## config.mk

```make
export PLATFORM = asap7
export DESIGN_NAME = match_ctrl_flat
export DESIGN_NICKNAME = d
export VERILOG_FILES = /design/src/rtl/match_ctrl_pkg.sv /design/src/rtl/match_ctrl_if.sv /design/src/rtl/match_edge.sv /design/src/rtl/match_ctrl.sv /design/src/flat_wrapper.sv
export SDC_FILE = /design/constraint.sdc
export NUM_CORES = 1
export LEC_CHECK = 0
export ABC_AREA = 1
export BUFFER_PORTS_ARGS = -buffer_cell BUFx2_ASAP7_75t_R
export CAP_MARGIN = 0
export CORE_UTILIZATION = 55
export CORNER = WC
export CTS_CLUSTER_DIAMETER = 40
export CTS_CLUSTER_SIZE = 16
export DETAILED_ROUTE_END_ITERATION = 10
export GPL_TIMING_DRIVEN = 0
export PLACE_DENSITY = 0.81
export REMOVE_ABC_BUFFERS = 1
export SKIP_CTS_REPAIR_TIMING = 1
export SYNTH_ARGS = -nofsm -noshare
export SYNTH_HDL_FRONTEND = slang
export SYNTH_SLANG_ARGS = --single-unit
```

## constraint.sdc

```tcl
# times in ps, capacitances in fF
create_clock -name clk -period 1020 [get_ports clk]
set_clock_uncertainty 15 [all_clocks]
set_input_delay 102 -clock clk [delete_from_list [all_inputs] [get_ports clk]]
set_output_delay 102 -clock clk [all_outputs]
set_load 5 [all_outputs]
```

## src/rtl/match_ctrl_pkg.sv

```systemverilog
// match_ctrl_pkg
//   Shared definitions for the ping-pong match controller: controller FSM
//   states, the game core's FSM codes, serve-player encoding and a few small
//   helpers used by the scoring and LED logic.
package match_ctrl_pkg;

  // Controller FSM states
  typedef enum logic [2:0] {
    S_INIT,
    S_READY,
    S_RALLY,
    S_SHOW,
    S_OVER
  } fsm_t;

  // Game core FSM codes as seen on its state output
  typedef enum logic [1:0] {
    CORE_IDLE  = 2'd0,
    CORE_LEFT  = 2'd1,
    CORE_RIGHT = 2'd2,
    CORE_WAIT  = 2'd3
  } core_state_t;

  // Serve / winner encoding, shared with the core's st input
  localparam logic [1:0] PLAYER1 = 2'd0;
  localparam logic [1:0] PLAYER2 = 2'd1;

  // Scores saturate here, and reaching it ends the match outright
  localparam logic [3:0] SCORE_MAX = 4'd15;

  // One-hot ball LED for positions 1..8; anything else shows nothing
  function automatic logic [7:0] posToLed(input logic [3:0] p);
    logic [7:0] r;
    r = 8'h00;
    if (p >= 4'd1 && p <= 4'd8) begin
      r = 8'h01 << (p - 4'd1);
    end
    return r;
  endfunction

  // P1 owns the upper LED half, P2 the lower half
  function automatic logic [7:0] halfLed(input logic [1:0] who);
    return (who == PLAYER2) ? 8'h0F : 8'hF0;
  endfunction

  // A match ends on reaching the target with a two-point lead, or when
  // either side hits the saturation value
  function automatic logic matchDecided(input logic [3:0] a, input logic [3:0] b,
                                        input int target);
    int ia;
    int ib;
    int diff;
    ia   = int'(a);
    ib   = int'(b);
    diff = (ia > ib) ? (ia - ib) : (ib - ia);
    return ((ia >= target || ib >= target) && diff >= 2) ||
           (a == SCORE_MAX) || (b == SCORE_MAX);
  endfunction

endpackage

```

## src/rtl/match_ctrl_if.sv

```systemverilog
// match_ctrl_if
//   Link between the match controller and the ping-pong game core.
//   Core -> controller : win1, win2 (point levels), state (core FSM),
//                        err (wrong-player serve), pos (ball position 1..8)
//   Controller -> core : st (serving player), toIDLE (one-cycle WAIT exit),
//                        game_rst (active-high synchronous core reset)
//   master = controller side, slave = game core side.
interface match_ctrl_if;
  logic       win1;
  logic       win2;
  logic [1:0] state;
  logic       err;
  logic [3:0] pos;
  logic [1:0] st;
  logic       toIDLE;
  logic       game_rst;

  modport master (
    input  win1, win2, state, err, pos,
    output st, toIDLE, game_rst
  );

  modport slave (
    output win1, win2, state, err, pos,
    input  st, toIDLE, game_rst
  );
endinterface

```

## src/rtl/match_edge.sv

```systemverilog
// match_edge
//   Single-bit rising-edge detector: the input is delayed by one register
//   and rise is high for the cycle in which d is high but was low before.
//   Ports: clk, reset (async, active-low), d (level in), rise (edge out).
module match_edge (
  input  logic clk,
  input  logic reset,
  input  logic d,
  output logic rise
);

  logic prev;

  // Remember last cycle's level so a held level produces only one rise
  always_ff @(posedge clk or negedge reset) begin
    if (!reset) begin
      prev <= 1'b0;
    end else begin
      prev <= d;
    end
  end

  assign rise = d & ~prev;

endmodule

```

## src/rtl/match_ctrl.sv

```systemverilog
// match_ctrl
//   Referee for the ping-pong game core: keeps the match score, rotates the
//   serve, shows the ball and point results on 8 LEDs, flags wrong serves
//   and declares the match winner.
//   Ports:
//     clk        system clock shared with the game core
//     reset      asynchronous, active-low, clears everything
//     bus        match_ctrl_if.master link to the game core
//     new_match  button, rising edge starts a fresh match
//     led        ball position / point result display
//     score1/2   player points (saturating at 15)
//     err_led    wrong-serve indicator, held for HOLD cycles
//     champ      00 none, 01 P1 won the match, 10 P2 won the match
module match_ctrl
  import match_ctrl_pkg::*;
#(
  parameter int HOLD    = 8192,
  parameter int BLINK   = 1024,
  parameter int TARGET  = 11,
  parameter int SERVE_N = 2
) (
  input  logic               clk,
  input  logic               reset,
  match_ctrl_if.master       bus,
  input  logic               new_match,
  output logic [7:0]         led,
  output logic [3:0]         score1,
  output logic [3:0]         score2,
  output logic               err_led,
  output logic [1:0]         champ
);

  localparam int HW = $clog2(HOLD + 1);
  localparam int BW = $clog2(BLINK + 1);

  fsm_t          fsm;
  logic          initCnt;
  logic [HW-1:0] holdCnt;
  logic [HW-1:0] errCnt;
  logic [BW-1:0] blinkCnt;
  logic [1:0]    winner;

  logic          riseWin1;
  logic          riseWin2;
  logic          riseErr;
  logic          riseNew;

  logic          pointP1;
  logic          pointP2;
  logic [3:0]    nextS1;
  logic [3:0]    nextS2;
  logic [4:0]    pointTotal;
  logic          serveFlip;
  logic          decided;
  logic [7:0]    winLed;

  match_edge uEdgeWin1 (.clk(clk), .reset(reset), .d(bus.win1),  .rise(riseWin1));
  match_edge uEdgeWin2 (.clk(clk), .reset(reset), .d(bus.win2),  .rise(riseWin2));
  match_edge uEdgeErr  (.clk(clk), .reset(reset), .d(bus.err),   .rise(riseErr));
  match_edge uEdgeNew  (.clk(clk), .reset(reset), .d(new_match), .rise(riseNew));

  // Point bookkeeping: a simultaneous rise from both players is treated as
  // ambiguous and scores nothing. The serve decision uses the total after
  // the new point has been added.
  always_comb begin
    pointP1 = riseWin1 & ~riseWin2;
    pointP2 = riseWin2 & ~riseWin1;
    nextS1  = score1;
    nextS2  = score2;
    if (pointP1 && score1 != SCORE_MAX) begin
      nextS1 = score1 + 4'd1;
    end
    if (pointP2 && score2 != SCORE_MAX) begin
      nextS2 = score2 + 4'd1;
    end
    pointTotal = {1'b0, nextS1} + {1'b0, nextS2};
    serveFlip  = (int'(pointTotal) % SERVE_N) == 0;
    decided    = matchDecided(score1, score2, TARGET);
  end

  assign winLed = halfLed(winner);

  // Main controller FSM. toIDLE defaults low every cycle so any assertion
  // is a single-cycle pulse. A new_match edge wins over everything and
  // restarts the match with the core held in reset for two cycles.
  always_ff @(posedge clk or negedge reset) begin
    if (!reset) begin
      fsm          <= S_INIT;
      initCnt      <= 1'b0;
      holdCnt      <= '0;
      blinkCnt     <= '0;
      winner       <= PLAYER1;
      score1       <= 4'd0;
      score2       <= 4'd0;
      champ        <= 2'b00;
      led          <= 8'h00;
      bus.st       <= PLAYER1;
      bus.toIDLE   <= 1'b0;
      bus.game_rst <= 1'b1;
    end else begin
      bus.toIDLE <= 1'b0;
      if (riseNew) begin
        fsm          <= S_INIT;
        initCnt      <= 1'b0;
        holdCnt      <= '0;
        blinkCnt     <= '0;
        score1       <= 4'd0;
        score2       <= 4'd0;
        champ        <= 2'b00;
        led          <= 8'h00;
        bus.st       <= PLAYER1;
        bus.game_rst <= 1'b1;
      end else begin
        case (fsm)
          S_INIT: begin
            if (initCnt) begin
              initCnt      <= 1'b0;
              bus.game_rst <= 1'b0;
              fsm          <= S_READY;
            end else begin
              initCnt <= 1'b1;
            end
          end

          S_READY: begin
            led <= 8'h00;
            if (bus.state != CORE_IDLE) begin
              led <= posToLed(bus.pos);
              fsm <= S_RALLY;
            end
          end

          S_RALLY: begin
            if (pointP1 || pointP2) begin
              score1   <= nextS1;
              score2   <= nextS2;
              winner   <= pointP2 ? PLAYER2 : PLAYER1;
              led      <= halfLed(pointP2 ? PLAYER2 : PLAYER1);
              holdCnt  <= '0;
              blinkCnt <= '0;
              fsm      <= S_SHOW;
              if (serveFlip) begin
                bus.st <= (bus.st == PLAYER1) ? PLAYER2 : PLAYER1;
              end
            end else begin
              led <= posToLed(bus.pos);
            end
          end

          S_SHOW: begin
            if (holdCnt == HW'(HOLD - 1)) begin
              holdCnt  <= '0;
              blinkCnt <= '0;
              if (decided) begin
                champ <= (winner == PLAYER2) ? 2'b10 : 2'b01;
                led   <= winLed;
                fsm   <= S_OVER;
              end else begin
                bus.toIDLE <= 1'b1;
                led        <= 8'h00;
                fsm        <= S_READY;
              end
            end else begin
              holdCnt <= holdCnt + 1'b1;
              if (blinkCnt == BW'(BLINK - 1)) begin
                blinkCnt <= '0;
                led      <= (led == 8'h00) ? winLed : 8'h00;
              end else begin
                blinkCnt <= blinkCnt + 1'b1;
              end
            end
          end

          S_OVER: begin
            led <= winLed;
          end

          default: begin
            fsm <= S_INIT;
          end
        endcase
      end
    end
  end

  // Wrong-serve indicator: each new err edge (re)loads a HOLD-cycle timer,
  // independent of the match FSM and never affecting the score.
  always_ff @(posedge clk or negedge reset) begin
    if (!reset) begin
      errCnt  <= '0;
      err_led <= 1'b0;
    end else if (riseErr) begin
      errCnt  <= HW'(HOLD);
      err_led <= 1'b1;
    end else if (errCnt != '0) begin
      errCnt  <= errCnt - 1'b1;
      err_led <= (errCnt > HW'(1));
    end
  end

endmodule
```

## src/flat_wrapper.sv

```systemverilog
// flat-port wrapper written by rule: the top's interface ports become plain ports
module match_ctrl_flat import match_ctrl_pkg::*;
#(
  parameter int HOLD    = 8192,
  parameter int BLINK   = 1024,
  parameter int TARGET  = 11,
  parameter int SERVE_N = 2
)
  (clk, reset, new_match, led, score1, score2, err_led, champ, bus_win1, bus_win2, bus_state, bus_err, bus_pos, bus_st, bus_toIDLE, bus_game_rst);
  match_ctrl_if bus_i ();
  input  logic clk;
  input  logic reset;
  input  logic new_match;
  output logic [7:0] led;
  output logic [3:0] score1;
  output logic [3:0] score2;
  output logic err_led;
  output logic [1:0] champ;
  input wire logic [$bits(bus_i.win1)-1:0] bus_win1;
  input wire logic [$bits(bus_i.win2)-1:0] bus_win2;
  input wire logic [$bits(bus_i.state)-1:0] bus_state;
  input wire logic [$bits(bus_i.err)-1:0] bus_err;
  input wire logic [$bits(bus_i.pos)-1:0] bus_pos;
  output wire logic [$bits(bus_i.st)-1:0] bus_st;
  output wire logic [$bits(bus_i.toIDLE)-1:0] bus_toIDLE;
  output wire logic [$bits(bus_i.game_rst)-1:0] bus_game_rst;
  assign bus_i.win1 = bus_win1;
  assign bus_i.win2 = bus_win2;
  assign bus_i.state = bus_state;
  assign bus_i.err = bus_err;
  assign bus_i.pos = bus_pos;
  assign bus_st = bus_i.st;
  assign bus_toIDLE = bus_i.toIDLE;
  assign bus_game_rst = bus_i.game_rst;
  match_ctrl #(.HOLD(HOLD), .BLINK(BLINK), .TARGET(TARGET), .SERVE_N(SERVE_N)) u_core (.clk(clk), .reset(reset), .bus(bus_i), .new_match(new_match), .led(led), .score1(score1), .score2(score2), .err_led(err_led), .champ(champ));
endmodule
```

### Word-level counts from Yosys, hierarchy flattened

Index checks and enable logic that the tools add are counted.

* flip-flop bits (word level): 72
* bits of input ports: 12
* output and inout port bits: 23

* add/subtract/negate cells: 9
* $lt $le $gt $ge: 7
* equality and inequality tests: 18
* shift-type cells: 1
* muxes and demuxes: 61
* bitwise gates (word level): 13
* reductions and logical operators: 33

Operators by type and width (number)
* $mux 8: 10
* $mux 14: 5
* $mux 11: 4
* $ge 32x3->1 const B: 1
* $logic_not 32->1: 1
* $mux 32: 1
* $mux 4: 8
* $pmux 8 s4: 1
* $pmux 14 s2: 1
* $pmux 11 s2: 1
* $reduce_bool 2->1: 10
* $mux 2: 9
* $mux 3: 6
* $pmux 3 s5: 1
* $add 14x1->14 const B: 1
* $eq 14x13->1 const B: 1
* $gt 14x1->1 const B: 1
* $mux 1: 14
* $reduce_bool 14->1: 1
* $sub 14x1->14 const B: 1
* $ne 3x1->1 const B: 4
* $add 11x1->11 const B: 1
* $eq 11x10->1 const B: 1
* $sub 4x4->5: 2
* other kinds (28): 56

### Logic depth before layout (Yosys ltp)

Gate-level depths: netlist of run 1.

* word-level depth: 12
* gate-level depth with buffers: 10
* mapped depth without buffers: 10

### Hierarchy

From an unflattened synthesis of run 1, not the netlist that was laid out.

* cell total of the unflattened synthesis: 481
* area, all modules: 63.292 um^2

Modules (own cells, without submodules)
* match_ctrl: times used 1, cells an instance 469, area an instance 61.017 um^2, seq. area each 25.019 um^2
* match_edge: times used 4, cells an instance 3, area an instance 0.569 um^2, seq. area each 0.379 um^2

### Least setup slack after synthesis of run 1

Ideal clock, no wire load.

* path kind: register to register
* from: register u_core.holdCnt[5]
* to: register u_core.led[0]
* setup time: 38.9 ps
* arrival: 428.0 ps
* slack: 538.0 ps
* cell stages (with the launch flop): 10
* buffers on the path: 0
* clock period less this slack: 482.0 ps
* cell sequence: DFFASRHQNx1 > INVx1 > NAND2x1 > NOR2x2 > NAND3x2 > OAI21x1 > INVx4 > AOI22x1 > NAND2x2 > OAI21x1

* cells in the longest elaborated chain, start to end: 4
* elaborated cells on any way between the ends: 6
* classes of those cells: eq/ne (2); mux (3); reduce/logical (1)

RTL lines
* start: declaration: RTL line match_ctrl.sv:38 `logic [HW-1:0] holdCnt;`
* start signal: assignment: RTL line match_ctrl.sv:164 `holdCnt <= holdCnt + 1'b1;`
* $eq 14x13->1 *: RTL line match_ctrl.sv:151 `if (holdCnt == HW'(HOLD - 1)) begin`
* $mux 8: RTL line match_ctrl.sv:151
* $pmux 8 s4: RTL line match_ctrl.sv:114 `case (fsm)`
* $mux 8: RTL line match_ctrl.sv:102 `if (riseNew) begin`
* end signal: assignment: RTL line match_ctrl.sv:128 `led <= posToLed(bus.pos);`
* end signal: assignment: RTL line match_ctrl.sv:146 `led <= posToLed(bus.pos);`
* end signal: assignment: RTL line match_ctrl.sv:156 `led <= winLed;`
* end: declaration: RTL line match_ctrl.sv:26 `output logic [7:0] led,`

Every way passes the cells marked *; elsewhere a longest branch is shown, timed or not.
A chain may end at the register's enable or synchronous reset.

### Worst setup path after layout of run 1

* from: register u_core.uEdgeNew.prev
* to: register u_core.holdCnt[4]

* cells in the longest elaborated chain, start to end: 4
* elaborated cells on any way between the ends: 6
* classes of those cells: eq/ne (1); mux (1); bitwise (2); reduce/logical (2)

RTL lines
* start: declaration: RTL line match_edge.sv:12 `logic prev;`
* start signal: assignment: RTL line match_edge.sv:17 `prev <= 1'b0;`
* start signal: assignment: RTL line match_edge.sv:19 `prev <= d;`
* $not 1->1 *: RTL line match_edge.sv:23 `assign rise = d & ~prev;`
* $and 1x1->1 *: RTL line match_edge.sv:23
* $ne 3x1->1 (no line) / $reduce_bool 3->1 (equally long branches)
* $reduce_and 2->1 (no line)

Marks and branches as above.

==> results of run 1 <==
==> cells in the final DEF (no fill, tap or decap), types with 4 or more instances in the layout <==
| cell type | n |
|---|---|
| NOR2x2 | 5 |
| INVx1 | 70 |
| AND2x2 | 28 |
| NAND2x2 | 4 |
| NOR2x1 | 40 |
| OAI21x1 | 25 |
| NAND2x1 | 56 |
| BUFx4 | 9 |
| TIEHIx1 | 70 |
| OA21x2 | 15 |
| DFFASRHQNx1 | 70 |
| XOR2x2 | 8 |
| OR4x1 | 5 |
| NOR3x1 | 9 |
| AOI21x1 | 13 |
| AO21x1 | 23 |
| AND3x1 | 34 |
| INVx2 | 8 |
| AO22x1 | 5 |
| OA211x2 | 6 |
| AO32x1 | 4 |
| AND4x1 | 4 |
| BUFx2 | 38 |
==> routing by layer <==
layer | global-route usage [%] | share of wire (%)
M3 | 16.3 | 52
M2 | 17.9 | 37
M6 | 0 | 0
M4 | 1.77 | 7.4
M5 | 2.73 | 3.4
M7 | 0 | 0
==> synth_stat cells, drive strengths merged (5+ instances only) <==
master	n	share of area, %
OA211	6	1.1
XOR2	8	2.0
AO22	5	1.0
AOI21	13	2.4
NOR3	9	2.3
BUF	15	1.9
NOR2	45	6.7
INV	81	5.9
AO21	23	3.2
OA21	15	2.4
AND3	36	5.2
OR4	5	0.80
NAND2	60	8.6
OAI21	25	4.6
AND2	29	4.1
DFFASRHQN	70	42
==> power by group through the flow <==
stage / registers (uW) / clock network (uW) / logic (uW)
CTS: 79.1 / 43.9 / 132
global route: 80.0 / 45.9 / 139
global placement: 80.0 / 0 / 126
finish: 79.0 / 43.2 / 132
detailed placement: 80.4 / 0 / 131
floorplan: 78.9 / 0 / 110
==> final timing paths <==
check	endpoint	startpoint	slack [ps]	cells past startpoint
worst max-delay path	u_core.holdCnt[4]$_DFFE_PN0P_	u_core.uEdgeNew.prev$_DFF_PN0_	401	11
worst min-delay path	u_core.uEdgeWin1.prev$_DFF_PN0_	bus_win1	21	2
worst max register to register	u_core.holdCnt[4]$_DFFE_PN0P_	u_core.uEdgeNew.prev$_DFF_PN0_	401	11
worst min register to register	u_core.blinkCnt[10]$_DFFE_PN0P_	u_core.blinkCnt[10]$_DFFE_PN0P_	67	1
max in group asynchronous	u_core.bus.game_rst$_DFFE_PN1P_	reset	818	4
min in group asynchronous	u_core.score2[3]$_DFFE_PN0P_	reset	22	2
==> stage by stage <==
step / instance area [um^2] / utilization (%) / total power (uW) / hold slack (ps) / std cells
2_1_floorplan: 65.4 / - / 189 / 44.2 / 529
3_3_place_gp: 70.0 / 62.2 / 206 / 64.5 / 640
3_5_place_dp: 71.1 / 63.1 / 212 / 66.6 / 645
4_1_cts: 72.8 / 64.7 / 255 / -7.23 / 661
5_1_grt: 73.2 / 65.0 / 264 / 15.7 / 666
6_report: 73.2 / 65.0 / 254 / 21.5 / 666
==> registers in the layout (all words and copies together) (netlist names), 2 cells and up <==
signal,count
u_core.errCnt,14
u_core.holdCnt,14
u_core.blinkCnt,11
u_core.led,8
u_core.score1,4
u_core.score2,4
u_core.fsm,3
u_core.champ,2
==> kinds of logic after synthesis <==
family	Yosys count	synth area share (%)
simple gates	199	30.5
xor+xnor	10	2.52
flops	70	41.8
compound gates	98	17.3
buf+inv	96	7.78
other cells	2	0.138
==> worst reg2reg max path: stages (launching register included) <==
cell         delay (ps)
DFFASRHQNx1          94
AND2x4               46
INVx2                54
AND2x2               56
AND3x1               51
NOR2x1               63
BUFx6f               56
BUFx6f               35
BUFx6f               33
AND2x2               37
NAND2x1              17
AND3x1               37
==> layout make-up <==
class | instances | area [um^2]
tie | 71 | 3.11
tap | 78 | 2.27
inverter | 81 | 3.76
sequential | 70 | 26.5
fill | 578 | 39.4
multi-input combinational | 307 | 32.0
clock inverter | 4 | 0.350
clock buffer | 12 | 1.37
timing repair buffer | 43 | 3.81
==> summary.md, run 1 <==
| Metric | Value |
|---|---|
| Maxcap violations | `0` |
| Std cell rows | `39` |
| Crit-path slowest cell | `DFFASRHQNx1` |
| Comb power frac | `about 52%` |
| Status | `complete, no violations` |
| # clock sinks | `70` |
| Async set-reset flop share out of synthesis | `100%` |
| GP Congestion | `0.532` |
| ANT nets after route | `0` |
| DR vias/cell | `6.39` |
| # diodes | `0` |
| Chip height | `12.7 um` |
| Sw Share | `approximately 44%` |
| M2 wire length | `374 um` |
| Drt first pass iters | `3` |
| Synth Instances | `475` |
| Setup repair after global routing missed its margin | `false` |
| Synth Cell Area | `63.5 um^2` |
| Die width | `12.7 um` |
| Pre-CTS setup slack | `368 ps` |
| Mapped Avg Cell Area | `0.134 um^2` |
| First-pass GRT wire length | `1740 um` |
| TritonCTS clock tree | `done` |
| Period minus WS final | `between 600 and 700 ps` |
| Gr usage total | `7.90%` |
| Critical path type | `register to register` |
| CP endpoint kind | `register` |
| Aggregate global routing overflow | `0` |
| Synth Flop Type | `DFFASRHQNx1` |
| Final WL | `1010 um` |
| Critical-path cell list | `AND2x4 > INVx2 > AND2x2 > AND3x1 > NOR2x1 > BUFx6f > BUFx6f > BUFx6f > AND2x2 > NAND2x1 > AND3x1` |
| H-tree level count | `3` |
| Root Driver | `BUFx4` |
| Reg power frac | `31.1%` |
| M3 wire len | `~520 um` |
| Worst skew pair latency | `approximately 90 ps` |
| Normalized max-slew margin | `48.0%` |
| P_sw | `roughly 110 uW` |
| CP arrival | `about 670 ps` |
| Part of the power in the clock network | `17.0%` |
| Critical Path RT | `approximately 1100 ps` |
| Core box area | `113 um^2` |
| #FFs+latches synth | `70` |
| Residual DRC count | `0` |
| DR vias | `4,259` |
| Period utilisation layout | `60.7%` |
| DR iter-0 viols | `47` |
| Detailed placement HPWL | `802 um` |
| Pleak | `0.746 uW` |
| Yosys warns | `1` |
| Startpoint types | `register` |
| Longest Clk Path Bufs | `2` |
| Pwr Density | `about 3500 nW/um^2` |
| Post-Route Setup TNS | `0 ps` |
| IO Count | `35` |
| WL M4 | `75 um` |
| VDD IR max | `~1600 uV` |
| Sequential area share after synthesis | `41.8%` |
| Die area | `162 um^2` |
| Setup violators final | `0` |
| Clock slew at reported path FFs | `roughly 34 ps` |
| Achievable Freq | `1.62 GHz` |
| CTS Buf Count | `9` |
| Worst setup margin | `between 400 and 500 ps` |
| Crit-path max cell delay | `94 ps` |
| Crit-path most repeated cell | `BUFx6f` |
| Pins Over Slew Limit | `0` |
| CP max FO | `16` |
| Largest net degree at the start of global routing | `32` |
| Top Family by Delay on Critical Path | `simple AND/OR/NAND/NOR gates` |
| NumNets Final | `about 600` |
| Starting density of the core | `56.4%` |
| Int Pwr | `140 uW` |
| Hold crit path type | `input pin to register` |
| Worst path bufs/invs | `4` |
| Port Buffer Count | `33` |
| Share of cells above drive strength 1 | `between 20% and 30%` |
| Layout area overhead | `15.2%` |
| Final Hold Fails | `0` |
| DR WL/cell | `roughly 1.5 um` |
| Synth cell types | `41` |
| Vias in the first global route | `4,087` |
| Slew @ Worst Pin | `166 ps` |
(Power assumes the default switching activity.)
==> run 2, diff against run 1 <==
Settings changed: ABC_AREA 1 to 0.
Clock period 1020 ps to 610 ps, I/O delays scaled along.
==> summary.md, run 2 <==
| Metric | Value |
|---|---|
| Status | `complete, no violations` |
| Period utilisation layout | `96.0%` |
| Largest regs | `u_core.errCnt: 14 flops, u_core.holdCnt: 14 flops, u_core.blinkCnt: 11 flops` |
| Critical-path cell list | `OR4x2 > OR5x1 > OA22x2 > AO32x2 > AOI22x1` |
| Pleak | `just under 0.7 uW` |
| Final WL | `1030 um` |
| CP endpoint kind | `register` |
| Gr usage total | `under 10%` |
| Worst r2r src | `u_core.holdCnt[0]$_DFFE_PN0P_` |
| Cell Count, Final, Fillers Out | `599` |
| Async set-reset flop share out of synthesis | `100%` |
| GP Congestion | `0.532` |
| Crit-path slowest cell | `DFFASRHQNx1` |
| Most frequent cells in the layout | `70 x DFFASRHQNx1, 70 x TIEHIx1, 58 x BUFx2` |
| M2 wire length | `370 um` |
| Largest net degree at the start of global routing | `32` |
| Reg area | `26.5 um^2` |
| DR iter-0 viols | `approximately 110` |
| Synth Cell Area | `59.6 um^2` |
| Share of cells above drive strength 1 | `30.2%` |
| Pins Over Slew Limit | `0` |
| DR WL/cell | `1.72 um` |
| Worst reg-to-reg path cell count | `5` |
| Period minus WS final | `between 500 and 600 ps` |
| Maxcap violations | `0` |
| Std cell rows | `38` |
| DR vias/cell | `6.98` |
| #FFs+latches synth | `70` |
| Die width | `between 10 and 15 um` |
| CP arrival | `633 ps` |
| Synth Flop Type | `DFFASRHQNx1` |
| ANT nets after route | `0` |
| TritonCTS clock tree | `done` |
| Core box area | `roughly 110 um^2` |
| Synth top area share | `~45%` |
| Startpoint types | `register` |
| CP max FO | `16` |
| Detailed placement HPWL | `763 um` |
| Hold crit path type | `input pin to async pin` |
| Reg2reg end | `u_core.led[5]$_DFFE_PN0P_` |
| Port Buffer Count | `33` |
| Placed cell areas | `66.1 um^2` |
| Reg power frac | `35.5%` |
| Longest Clk Path Bufs | `2` |
| Dpl cells | `568` |
| Final Hold Fails | `0` |
| Int Pwr | `227 uW` |
| Most frequent cell after synthesis | `DFFASRHQNx1` |
| R2R setup slack | `around 24 ps` |
| DR vias | `between 4,000 and 5,000` |
| P_sw | `154 uW` |
| M3 wire len | `537 um` |
| Commonest cells in the netlist | `70 x DFFASRHQNx1, 37 x AND3x1, 37 x INVx1, 27 x AND2x2, 27 x AO21x1` |
| Worst setup margin | `24.1 ps` |
| Critical Path RT | `657 ps` |
| Sw Share | `40.3%` |
| Worst setup path endpoint | `u_core.led[5]$_DFFE_PN0P_` |
| Yosys warns | `1` |
| H-tree level count | `3` |
| Normalized max-slew margin | `about half` |
| Clock slew at reported path FFs | `between 50 and 60 ps` |
| Synth Instances | `roughly 400` |
| Drt first pass iters | `4` |
| Area of the multi-input gates | `about 29 um^2` |
| Final non-filler cell area | `68.9 um^2` |
| IO Count | `35` |
| NumNets Final | `between 500 and 600` |
| Starting density of the core | `a little under three fifths` |
| Setup violators final | `0` |
| Worst path bufs/invs | `0` |
| Sequential area share after synthesis | `44.5%` |
| Achievable Freq | `1.71 GHz` |
| Chip height | `12.4 um` |
| Die area | `154 um^2` |
| Layout area overhead | `15.6%` |
| Aggregate global routing overflow | `0` |
| Slew @ Worst Pin | `159 ps` |
| Pwr Density | `about 5500 nW/um^2` |
| Worst skew pair latency | `97 ps` |
| Comb power frac | `between 40% and 50%` |
| First-pass GRT wire length | `1710 um` |
| Mapped Avg Cell Area | `0.146 um^2` |
| WL M4 | `93 um` |
| Crit-path max cell delay | `123 ps` |
| Critical path type | `register to register` |
| Residual DRC count | `0` |
| Root Driver | `BUFx2` |
| Worst Setup SP | `u_core.holdCnt[0]$_DFFE_PN0P_` |
| CTS Buf Count | `9` |
| Setup repair after global routing missed its margin | `false` |
| WP depth | `5` |
| Pre-CTS setup slack | `-28.8 ps` |
| # diodes | `0` |
| # clock sinks | `70` |
| Top Family by Delay on Critical Path | `compound AO/OA/AOI/OAI gates` |
| Area leader, netlist | `DFFASRHQNx1` |
| Part of the power in the clock network | `a little under a fifth` |
| Synth cell types | `38` |
| VDD IR max | `2260 uV` |
| Synth area leaders | `DFFASRHQNx1 45%, AND3x1 5.4%, OAI21x1 4.3%` |
| # fillers | `583` |
| Vias in the first global route | `~3,700` |
-- run 2: worst min-delay path, cell delays in order --
cell     delay (ps)
BUFx2            19
BUFx2            23
BUFx3            29
BUFx16f          35
-- run 2: worst min path at each step --
| stage | from | endpoint | slack (ps) | depth (start not counted) |
|---|---|---|---|---|
| finish | reset | u_core.blinkCnt[6]$_DFFE_PN0P_ | 10 | 4 |
| global route | reset | u_core.blinkCnt[0]$_DFFE_PN0P_ | 2 | 4 |
| CTS | reset | u_core.holdCnt[2]$_DFFE_PN0P_ | -62 | 1 |
| detailed placement | reset | u_core.holdCnt[2]$_DFFE_PN0P_ | 56 | 1 |
| global placement | bus_win2 | u_core.uEdgeWin2.prev$_DFF_PN0_ | 57 | 1 |
| floorplan | reset | u_core.bus.game_rst$_DFFE_PN1P_ | 3 | 0 |
-- run 2: layout make-up --
type / count / area share (%)
Sequential cell: 70 / 38.5
Tap cell: 76 / 3.22
Clock buffer: 15 / 2.31
Tie cell: 71 / 4.51
Clock inverter: 1 / 0.127
Multi-Input combinational cell: 277 / 42.5
Timing Repair Buffer: 52 / 6.46
Inverter: 37 / 2.35
-- run 2: stage by stage --
step           TNS (ps)  utilization [%]  hold WS [ps]  power [uW]
2_1_floorplan         0                -          3.16         282
3_3_place_gp       -471             61.3          57.3         308
3_5_place_dp       -201             62.1          56.3         313
4_1_cts            -282             63.7         -62.4         382
5_1_grt               0             64.8          1.77         396
6_report              0             64.8          9.52         382
-- run 2: layer usage --
layer | vias up | global-route usage (%) | share of wire, %
M1 | 1580 | - | -
M2 | 2319 | 19.2 | 36
M3 | 252 | 17.3 | 52
M4 | 30 | 2.00 | 9.0
M5 | 0 | 3.18 | 2.8
M6 | 0 | 0 | 0
M7 | - | 0 | 0
-- run 2: power groups by stage --
stage / combinational [uW] / clock (uW) / sequential (uW)
3_3_place_gp: 170 / 0 / 137
5_1_grt: 182 / 75.8 / 138
3_5_place_dp: 174 / 0 / 138
4_1_cts: 175 / 72.0 / 136
6_report: 175 / 71.3 / 136
2_1_floorplan: 149 / 0 / 134
-- run 2: kinds of logic after synthesis --
kind of cell           synth area share [%]
AND/OR/NAND/NOR                        23.9
AO/OA/AOI/OAI                          20.4
flip-flops                             44.5
buffers and inverters                  6.17
XOR/XNOR                               4.85
other                                 0.147
